## config.mk

```make
export PLATFORM = asap7
export DESIGN_NAME = pmem_burst_adapter
export DESIGN_NICKNAME = d
export VERILOG_FILES = /design/src/rtl/pmem_burst_adapter.sv
export SDC_FILE = /design/constraint.sdc
export NUM_CORES = 1
export LEC_CHECK = 0
export ABC_AREA = 1
export BUFFER_PORTS_ARGS = -buffer_cell BUFx2_ASAP7_75t_R
export CORE_AREA = 1.5 1.5 21.2 21.4
export CORNER = BC
export DETAILED_ROUTE_END_ITERATION = 8
export DIE_AREA = 0 0 22.7 22.9
export PLACE_DENSITY = 0.82
export REMOVE_ABC_BUFFERS = 1
export SLEW_MARGIN = 25
export SYNTH_ARGS = -nofsm -noshare
export SYNTH_HDL_FRONTEND = slang
export SYNTH_SLANG_ARGS = --single-unit
```

## constraint.sdc

```tcl
# times in ps, capacitances in fF
create_clock -name clk -period 634 [get_ports clk]
set_input_delay 63.4 -clock clk [delete_from_list [all_inputs] [get_ports clk]]
set_output_delay 63.4 -clock clk [all_outputs]
set_load 2 [all_outputs]
```

## src/rtl/pmem_burst_adapter.sv

```systemverilog
`default_nettype none
// pmem_burst_adapter: splits cache line fills and write-backs into BEAT_W-wide
// bursts on the physical-memory side.  Revision 1.0
module pmem_burst_adapter #(
   parameter int LINE_W = 128,
   parameter int BEAT_W = 32
) (
   input  logic              clk,
   input  logic              reset,
   input  logic              pmem_read,
   input  logic              pmem_write,
   input  logic [15:0]       pmem_address,
   input  logic [LINE_W-1:0] pmem_wdata,
   output logic [LINE_W-1:0] pmem_rdata,
   output logic              pmem_resp,
   output logic              mem_read,
   output logic              mem_write,
   output logic [15:0]       mem_address,
   output logic [BEAT_W-1:0] mem_wdata,
   input  logic [BEAT_W-1:0] mem_rdata,
   input  logic              mem_resp
);

   localparam int          BEATS     = LINE_W / BEAT_W;
   localparam int          CNT_W     = (BEATS > 1) ? $clog2(BEATS) : 1;
   localparam int          OFF_W     = $clog2(LINE_W / 8);
   localparam logic [15:0] ADDR_MASK = 16'hFFFF << OFF_W;

   typedef enum logic [1:0] {
      IDLE     = 2'd0,
      RD_BURST = 2'd1,
      WR_BURST = 2'd2,
      DONE     = 2'd3
   } state_t;

   state_t            r_state;
   state_t            w_next;
   logic [CNT_W-1:0]  r_cnt;
   logic [15:0]       r_addr;
   logic [LINE_W-1:0] r_wline;
   logic [LINE_W-1:0] r_fill;
   logic              w_in_burst;
   logic              w_last;
   logic [BEAT_W-1:0] w_wbeat [BEATS];

   assign w_in_burst = (r_state == RD_BURST) || (r_state == WR_BURST);
   assign w_last     = (r_cnt == CNT_W'(BEATS - 1));

   always_comb begin
      w_next = r_state;
      case (r_state)
         IDLE: begin
            // Write-back wins so a dirty victim is saved before its replacement is fetched.
            if (pmem_write)
               w_next = WR_BURST;
            else if (pmem_read)
               w_next = RD_BURST;
         end
         RD_BURST, WR_BURST: begin
            if (mem_resp && w_last)
               w_next = DONE;
         end
         DONE:    w_next = IDLE;
         default: w_next = IDLE;
      endcase
   end

   always_ff @(posedge clk or posedge reset) begin
      if (reset) begin
         r_state <= IDLE;
         r_cnt   <= '0;
         r_addr  <= '0;
         r_wline <= '0;
         r_fill  <= '0;
      end else begin
         r_state <= w_next;
         if (r_state == IDLE) begin
            if (pmem_write) begin
               r_addr  <= pmem_address & ADDR_MASK;
               r_wline <= pmem_wdata;
               r_cnt   <= '0;
            end else if (pmem_read) begin
               r_addr  <= pmem_address & ADDR_MASK;
               r_cnt   <= '0;
            end
         end
         if (w_in_burst && mem_resp) begin
            r_cnt <= r_cnt + CNT_W'(1);
            if (r_state == RD_BURST) begin
               for (int k = 0; k < BEATS; k++) begin
                  if (r_cnt == CNT_W'(k))
                     r_fill[k*BEAT_W +: BEAT_W] <= mem_rdata;
               end
            end
         end
      end
   end

   generate
      for (genvar g = 0; g < BEATS; g++) begin : g_wbeat
         assign w_wbeat[g] = r_wline[g*BEAT_W +: BEAT_W];
      end
   endgenerate

   assign mem_wdata   = w_wbeat[r_cnt];
   assign mem_read    = (r_state == RD_BURST);
   assign mem_write   = (r_state == WR_BURST);
   assign mem_address = r_addr;
   assign pmem_resp   = (r_state == DONE);
   assign pmem_rdata  = r_fill;

endmodule
`default_nettype wire

```

# --- Yosys cells after proc, flatten, opt, wreduce, memory -nomap -nowiden ---
# Index checks and enable logic that the tools add are counted.
# Widths: inputs -> output; s select.
word_totals:
  regBits: 276
  input_bits: 181
op_classes:
  add_sub_neg: 1
  order_cmp: 1
  n_eq_ne: 8
  n_mux: 13
  n_bitwise: 1
  n_reduce_logical: 17
ops:
  columns: ["operator", "count"]
  rows:
  - ["$bmux 32 s2", 1]
  - ["$mux 32", 2]
  - ["$mux 16", 2]
  - ["$mux 2", 7]
  - ["$reduce_and 3->1", 4]
  - ["$eq 2x2->1 const B", 4]
  - ["$reduce_and 2->1", 4]
  - ["$pmux 2 s3", 1]
  - ["$eq 2x1->1 const B", 2]
  - ["$logic_not 2->1", 2]
  - ["$reduce_bool 2->1", 2]
  - ["$ge 3x3->1 const B", 1]
  - ["$ne 3x3->1 const B", 1]
  - ["$not 2->3", 1]
  - ["$reduce_bool 3->1", 1]
  - ["$add 2x1->2 const B", 1]
  - ["$logic_and 1x1->1", 2]
  - ["$ne 2x2->1 const B", 1]
  - ["$reduce_or 2->1", 1]
  - ["$logic_or 1x1->1", 1]

# --- Longest topological paths before layout ---
# Gate-level depths: netlist (run 1).
depth:
  word_depth: 5
  ltp_mapped: 8
  mapped_depth_nobuf: 5

# --- Least setup slack after synthesis (run 1) ---
# Ideal clock, no wire load.
synth_timing:
  kind: "reg-to-output"
  startpoint: "register r_cnt[0]"
  endpoint: "output port mem_wdata[0]"
  t_arrival_ps: 165.3
  t_required_ps: 570.6
  setup_slack_ps: 405.3
  stages_incl_launch_ff: 8
  cell_sequence: "DFFASRHQNx1 -> BUFx3 -> INVx2 -> NOR2x1 -> BUFx3 -> BUFx2 -> AOI22x1 -> OAI21x1"
synth_via:
  elab_chain_cells: 4
synth_rtl:
  columns: ["item", "line", "source"]
  rows:
  - ["start, declared", "38", "logic [CNT_W-1:0] r_cnt;"]
  - ["start signal, assigned", "88", "r_cnt <= r_cnt + CNT_W'(1);"]
  - ["$not 2->3 (implied by the code)", "105", "assign mem_wdata = w_wbeat[r_cnt];"]
  - ["$bmux 32 s2", "105", null]
  - ["$mux 32 (implied by the code) (2 in series)", "105", null]
  - ["end, declared", "19", "output logic [BEAT_W-1:0] mem_wdata,"]
# No other way between the ends. The select of a mux whose other input is x is not followed.

# --- Worst setup path in the final report (run 1) ---
layout_timing:
  startpoint: "register r_cnt[0]"
  endpoint: "output port mem_wdata[1]"
# The elaborated chain is that of the path after synthesis.

==> results of run 1 <==
-- flip-flops by register name, summed over array words and instances, names as in the netlist --
register and count:
pmem_rdata 128, mem_address 12, r_wline 128, r_state 2, r_cnt 2
-- worst max path at each step --
stage                     from              to  slack, ps  cells past startpoint
global placement      r_cnt[0]  pmem_rdata[86]        186                      6
finish                r_cnt[0]    mem_wdata[1]        154                      6
floorplan           r_state[1]      r_state[1]       -147                      4
CTS                   r_cnt[0]   mem_wdata[13]        155                      6
detailed placement    r_cnt[0]  pmem_rdata[86]        185                      6
global route          r_cnt[0]    mem_wdata[1]        129                      6
-- area by class of cell --
cell class | count | area (um2) | share of cell area [%]
repair buffers | 508 | 37.7 | 14.3
inverters | 216 | 9.58 | 3.63
well taps | 146 | 4.26 | 1.61
flip-flops and latches | 272 | 103 | 39.1
clock buffers | 54 | 8.03 | 3.05
multi-input cells | 825 | 89.1 | 33.8
tie cells | 276 | 12.1 | 4.58
-- kinds of logic after synthesis --
kind of cell,after synthesis,synth area share [%]
AO/OA/AOI/OAI,373,18.5
XOR/XNOR,2,0.150
buffers and inverters,356,9.93
flip-flops,272,48.4
other,2,0.0410
AND/OR/NAND/NOR,450,23.0
-- layout by cell type (no fill, tap or decap), drive strengths merged --
cell type  instances
AO21             140
NOR3             128
OR2               32
DFFASRHQN        272
OAI21             36
NOR2             278
BUF              562
AOI22             32
NAND3              2
AOI21            101
XOR2               2
TIELO              4
NAND2              8
AND2               2
TIEHI            272
INV              216
OA21              64
-- metrics by stage --
stage          setup slack (ps)  power (uW)  TNS (ps)
2_1_floorplan              -147        2990    -27846
3_3_place_gp                186        3290         0
3_5_place_dp                185        3320         0
4_1_cts                     155        3880         0
5_1_grt                     129        4020         0
6_report                    154        3880         0
-- critical path: cells and delay by family (launching register included) --
kind,cells,cell delay [ps]
and+or+nand+nor,1,98
DFF,1,39
AOI/OAI and AO/OA,2,51
buffers and inverters,3,126
-- power by group through the flow --
stage	clock network, uW	registers [uW]	logic [uW]
finish	544	1330	2010
global route	569	1350	2110
CTS	546	1330	2000
detailed placement	0	1340	1980
global placement	0	1330	1960
floorplan	0	1350	1650
-- layer usage --
layer  vias to the layer above  wire length (um)  track usage (%)
M4                         213               837             4.71
M2                        8399              1680             27.1
M1                        5635                 -                -
M3                        1311              2470             23.4
M5                           0               209             2.83
M6                           0                 0                0
M7                           -                 0                0
==> results.json, run 1 <==
{
  "status": "finished clean",
  "grt_pass1_vias": 14500,
  "hold_buffers": 140,
  "grt_max_degree": 117,
  "place_area_um2": 245,
  "cts_tree": "done",
  "cts-root-buf": "BUFx4",
  "intPower_uw": 2280,
  "insertion_delay_ps": 77,
  "initial_core_util_pct": 55.0,
  "syn_inst": 1455,
  "hold_slack_ps": 5.41,
  "cp.required_ps": 571,
  "slowest_delay_ps": 98,
  "avgRoutedWirePerCell_um": 2.26,
  "io_pins": 360,
  "worst_slew_pin_slew_ps": 263,
  "cp_cell_sequence": "BUFx3, INVx2, NOR2x2, AOI22x1, OAI21x1, BUFx2",
  "syn2layout_area_growth_pct": 23.8,
  "synth_area_um2": 213,
  "finalWirelength_mm": 5.19,
  "powerDensity_nw_per_um2": 14700,
  "seqPwrFrac_pct": 34.3,
  "share_comb_of_total_power_pct": 51.7,
  "worstPathArrival_ps": 417,
  "rr_startpoint": "r_cnt[0]",
  "netlist_top_cells_area": "DFFASRHQNx1 (48%), NOR2x1 (11%), NOR3x1 (9.6%)",
  "cap_violations": 0,
  "fmax_mhz": 2080,
  "critPathCaptureType": "output port",
  "drtIter0Drc": 464,
  "yosys-top-cells-count": "NOR2x1 (276), DFFASRHQNx1 (272), INVx1 (210)",
  "fin_cells": 2297,
  "synth_most_common_cell": "NOR2x1",
  "postCtsResizedCells": 0,
  "ant_nets": 0,
  "drtPass1Iterations": 4,
  "clock-sinks": 272,
  "ir_drop_mv": 4.63,
  "finalCritPeriodShare_pct": 75.7,
  "r2r_slack_ps": 169,
  "synthArstFlopShare_pct": 100,
  "clock_tree.buffer_depth": 3,
  "hold_viol": 0,
  "switching_power_uw": 1600,
  "port_buffers": 351,
  "min_path_type": "in -> async",
  "path_class": "reg -> out",
  "ys_ff_latch": 272,
  "rows": 73,
  "reg2reg_to": "pmem_rdata[81]",
  "setup_viol": 0,
  "cts_setup_buffers": 0,
  "pwr-share-clk_pct": 14.0,
  "start_kind": "register",
  "fin_nets": 2311,
  "gp_congestion": 0.560,
  "rsz0062_at_grt": "false",
  "dp.cells": 2102,
  "yosysTopAreaCell": "DFFASRHQNx1",
  "final_area_um2": 264,
  "cts_buffers": 31,
  "ys_types": 25,
  "relSlewSlack_pct": 18.0,
  "ys_seq_area_share_pct": 48.4,
  "slew_viol_final": 0,
  "layout_min_cycle_time_ps": 480,
  "grt.overflow.total": 0,
  "swShare_pct": 41.3,
  "nFillCells": 1742,
  "die_x_um": 22.7,
  "htree_levels": 1,
  "clk_pin_slew_worst_paths_ps": 13,
  "die-area_um2": 520,
  "final_core_util_pct": 68.1,
  "rr_worst_depth": 6,
  "cp_max_fo": 37,
  "dp_hpwl_mm": 3.41,
  "vias": 15600,
  "ys_warn_count": 1,
  "ys.flop_type": "DFFASRHQNx1",
  "cp_slowest_cell": "NOR2x2",
  "final.setup_skew_ps": 4.19,
  "antenna_cells": 0,
  "drive_gt1_share_pct": 31.5,
  "cellLeakagePower_uw": 0.115,
  "synth_top_cell_area_share_pct": 48.4,
  "drc": 0,
  "die_height_um": 22.9,
  "grt_pass1_wl_mm": 8.02,
  "grt_usage_pct": 11.8,
  "synth_area_per_cell_um2": 0.146,
  "coreArea_um2": 387,
  "viasPerCell": 6.77
}
(Power assumes the default switching activity.)
==> run 2: changes to the inputs <==
--- a/config.mk
+++ b/config.mk
@@ -5,13 +5,13 @@
 export SDC_FILE = /design/constraint.sdc
 export NUM_CORES = 1
 export LEC_CHECK = 0
-export ABC_AREA = 1
+export ABC_AREA = 0
 export BUFFER_PORTS_ARGS = -buffer_cell BUFx2_ASAP7_75t_R
-export CORE_AREA = 1.5 1.5 21.2 21.4
+export CORE_AREA = 1.5 1.5 20.6 20.8
 export CORNER = BC
 export DETAILED_ROUTE_END_ITERATION = 8
-export DIE_AREA = 0 0 22.7 22.9
-export PLACE_DENSITY = 0.82
+export DIE_AREA = 0 0 22.1 22.3
+export PLACE_DENSITY = 0.81
 export REMOVE_ABC_BUFFERS = 1
 export SLEW_MARGIN = 25
 export SYNTH_ARGS = -nofsm -noshare
==> constraint.sdc (replaced) <==
# times in ps, capacitances in fF
create_clock -name clk -period 450 [get_ports clk]
set_input_delay 45 -clock clk [delete_from_list [all_inputs] [get_ports clk]]
set_output_delay 45 -clock clk [all_outputs]
set_load 2 [all_outputs]
==> run 2 against run 1 <==
Compared with the run above:
- critical path depth is 2 lower
- synthesized cell count shrank 11%
- clock skew rose by 1.2 ps
- wire length is 6.1% higher
- power is 24% higher
- combinational power increased by 19%
- synthesized area down 7.7%
- utilization grew 3.0 points
==> results.json, run 2 <==
{
  "cts_buffers": 31,
  "finalWirelength_mm": 5.51,
  "grt_max_degree": 136,
  "vias": 16700,
  "die_height_um": 22.3,
  "fin_cells": 2335,
  "layout_commonest_cell": "BUFx2",
  "rsz0062_at_grt": "false",
  "ys_ff_latch": 272,
  "synth_top_cell_area_share_pct": 52.4,
  "m2_usage_pct": 29.5,
  "synth_area_um2": 197,
  "clock-sinks": 272,
  "dp.cells": 1963,
  "yosysTopAreaCell": "DFFASRHQNx1",
  "start_kind": "register",
  "place_area_um2": 229,
  "path_class": "reg -> out",
  "cp_max_fo": 90,
  "drc": 0,
  "dp_hpwl_mm": 3.23,
  "relSlewSlack_pct": 32.3,
  "rows": 71,
  "hold_path_depth": 3,
  "ys_warn_count": 1,
  "postCtsResizedCells": 0,
  "fin_nets": 2351,
  "cts-root-buf": "BUFx4",
  "netlist_top_cells_area": "DFFASRHQNx1 (52%), OA21x2 (14%), NAND2x1 (7.3%)",
  "grt.overflow.total": 0,
  "cts_tree": "done",
  "htree_levels": 1,
  "initial_core_util_pct": 53.8,
  "final_core_util_pct": 71.1,
  "worstPathArrival_ps": 316,
  "min_path_type": "in -> reg",
  "synth_area_per_cell_um2": 0.152,
  "fmax_mhz": 2770,
  "final.setup_skew_ps": 5.41,
  "critPathCaptureType": "output port",
  "drive_gt1_share_pct": 50.4,
  "antenna_cells": 0,
  "setup_viol": 0,
  "coreArea_um2": 365,
  "final_area_um2": 260,
  "drtIter0Drc": 526,
  "ys_types": 31,
  "syn2layout_area_growth_pct": 32.1,
  "use_m4_pct": 4.85,
  "cts_setup_buffers": 0,
  "grt_busiest_layer": "M2",
  "port_buffers": 351,
  "hold_viol": 0,
  "rr_worst_depth": 5,
  "wl_m3_mm": 2.68,
  "die-area_um2": 493,
  "m2_length_mm": 1.67,
  "cap_violations": 0,
  "clk_pin_slew_worst_paths_ps": 12,
  "ant_nets": 0,
  "cellLeakagePower_uw": 0.129,
  "ys_seq_area_share_pct": 52.4,
  "hold_buffers": 296,
  "layout_min_cycle_time_ps": 361,
  "slew_viol_final": 0,
  "io_pins": 360,
  "final_cell_mix": "BUFx2 (683), DFFASRHQNx1 (272), TIEHIx1 (272)",
  "avgRoutedWirePerCell_um": 2.36,
  "grt_pass1_vias": 15200,
  "syn_inst": 1297,
  "drtPass1Iterations": 4,
  "ys.flop_type": "DFFASRHQNx1",
  "wl_m4_um": 922,
  "finalCritPeriodShare_pct": 80.2,
  "viasPerCell": 7.16,
  "yosys-top-cells-count": "DFFASRHQNx1 (272), OA21x2 (268), INVx1 (174)",
  "grt_usage_pct": 13.0,
  "status": "finished clean",
  "powerDensity_nw_per_um2": 18500,
  "grt_use_m3_pct": 26.1,
  "die_x_um": 22.1,
  "ir_drop_mv": 7.05,
  "synth_most_common_cell": "DFFASRHQNx1",
  "worst_slew_pin_slew_ps": 217,
  "grt_pass1_wl_mm": 8.36,
  "synthArstFlopShare_pct": 100,
  "gp_congestion": 0.572,
  "clock_tree.buffer_depth": 3,
  "cp.required_ps": 405,
  "insertion_delay_ps": 76,
  "hold_slack_ps": 2.77
}
run 2: cell types whose count changed in the layout (fill, tap and decap cells not counted), moves of 33 or more:
| cell | before | now |
|---|---|---|
| BUFx2 | 505 | 683 |
| INVx1 | 208 | 173 |
| OA21x2 | 64 | 268 |
| NOR3x1 | 128 | 0 |
| AOI21x1 | 101 | 0 |
| OA211x2 | 0 | 33 |
| NAND2x1 | 5 | 164 |
| OR5x1 | 0 | 96 |
| NOR2x1 | 273 | 3 |
| AO21x1 | 140 | 35 |
run 2: critical path, stage by stage, from the launching register on:
cell and delay, ps:
DFFASRHQNx1 55, BUFx6f 27, OA211x2 57, AO21x1 18
BUFx2 17
run 2: worst paths after layout:
check                             from             end  slack, ps
min in group asynchronous        reset  pmem_rdata[29]          5
max in group asynchronous        reset     r_wline[95]        309
hold / removal                mem_resp        r_cnt[1]          3
hold reg to reg            r_wline[39]     r_wline[39]         47
setup reg to reg              r_cnt[0]  pmem_rdata[81]        169
setup / recovery              r_cnt[0]   mem_wdata[26]         89
run 2: report_power, final:
group          leakage [uW]  switching [uW]  internal [uW]
logic                0.0917            1220           1180
registers            0.0312             242           1440
clock network       0.00642             319            421
run 2: cell families (layout without fill, tap and decap cells):
group                  Yosys count  after routing  synth area share [%]
buffers and inverters          299            921                  10.1
flip-flops                     272            272                  52.4
XOR/XNOR                         1              1                0.0816
AND/OR/NAND/NOR                352            352                  17.9
other                            2            276                0.0445
AO/OA/AOI/OAI                  371            371                  19.5
run 2: metrics by stage:
stage / setup WS, ps / TNS, ps / total power [uW]
after floorplan: -332 / -81884 / 3510
after global placement: 196 / 0 / 3950
after detailed placement: 195 / 0 / 3970
after CTS: 132 / 0 / 4760
after global routing: 95.0 / 0 / 4960
final: 89.2 / 0 / 4820
run 2: layout make-up:
class	count	area (um2)
clock buffers	55	7.73
clock inverters	1	0.0729
fillers	1519	106
inverters	179	7.96
multi-input cells	724	73.6
flip-flops and latches	272	103
well taps	142	4.14
tie cells	276	12.1
repair buffers	686	51.0
run 2: routing by layer:
metal  part of all wire [%]  vias to the layer above
M7                        0                        -
M6                        0                        0
M5                      4.3                        2
M4                       17                      243
M3                       49                     1757
M2                       30                     8872
M1                        -                     5854
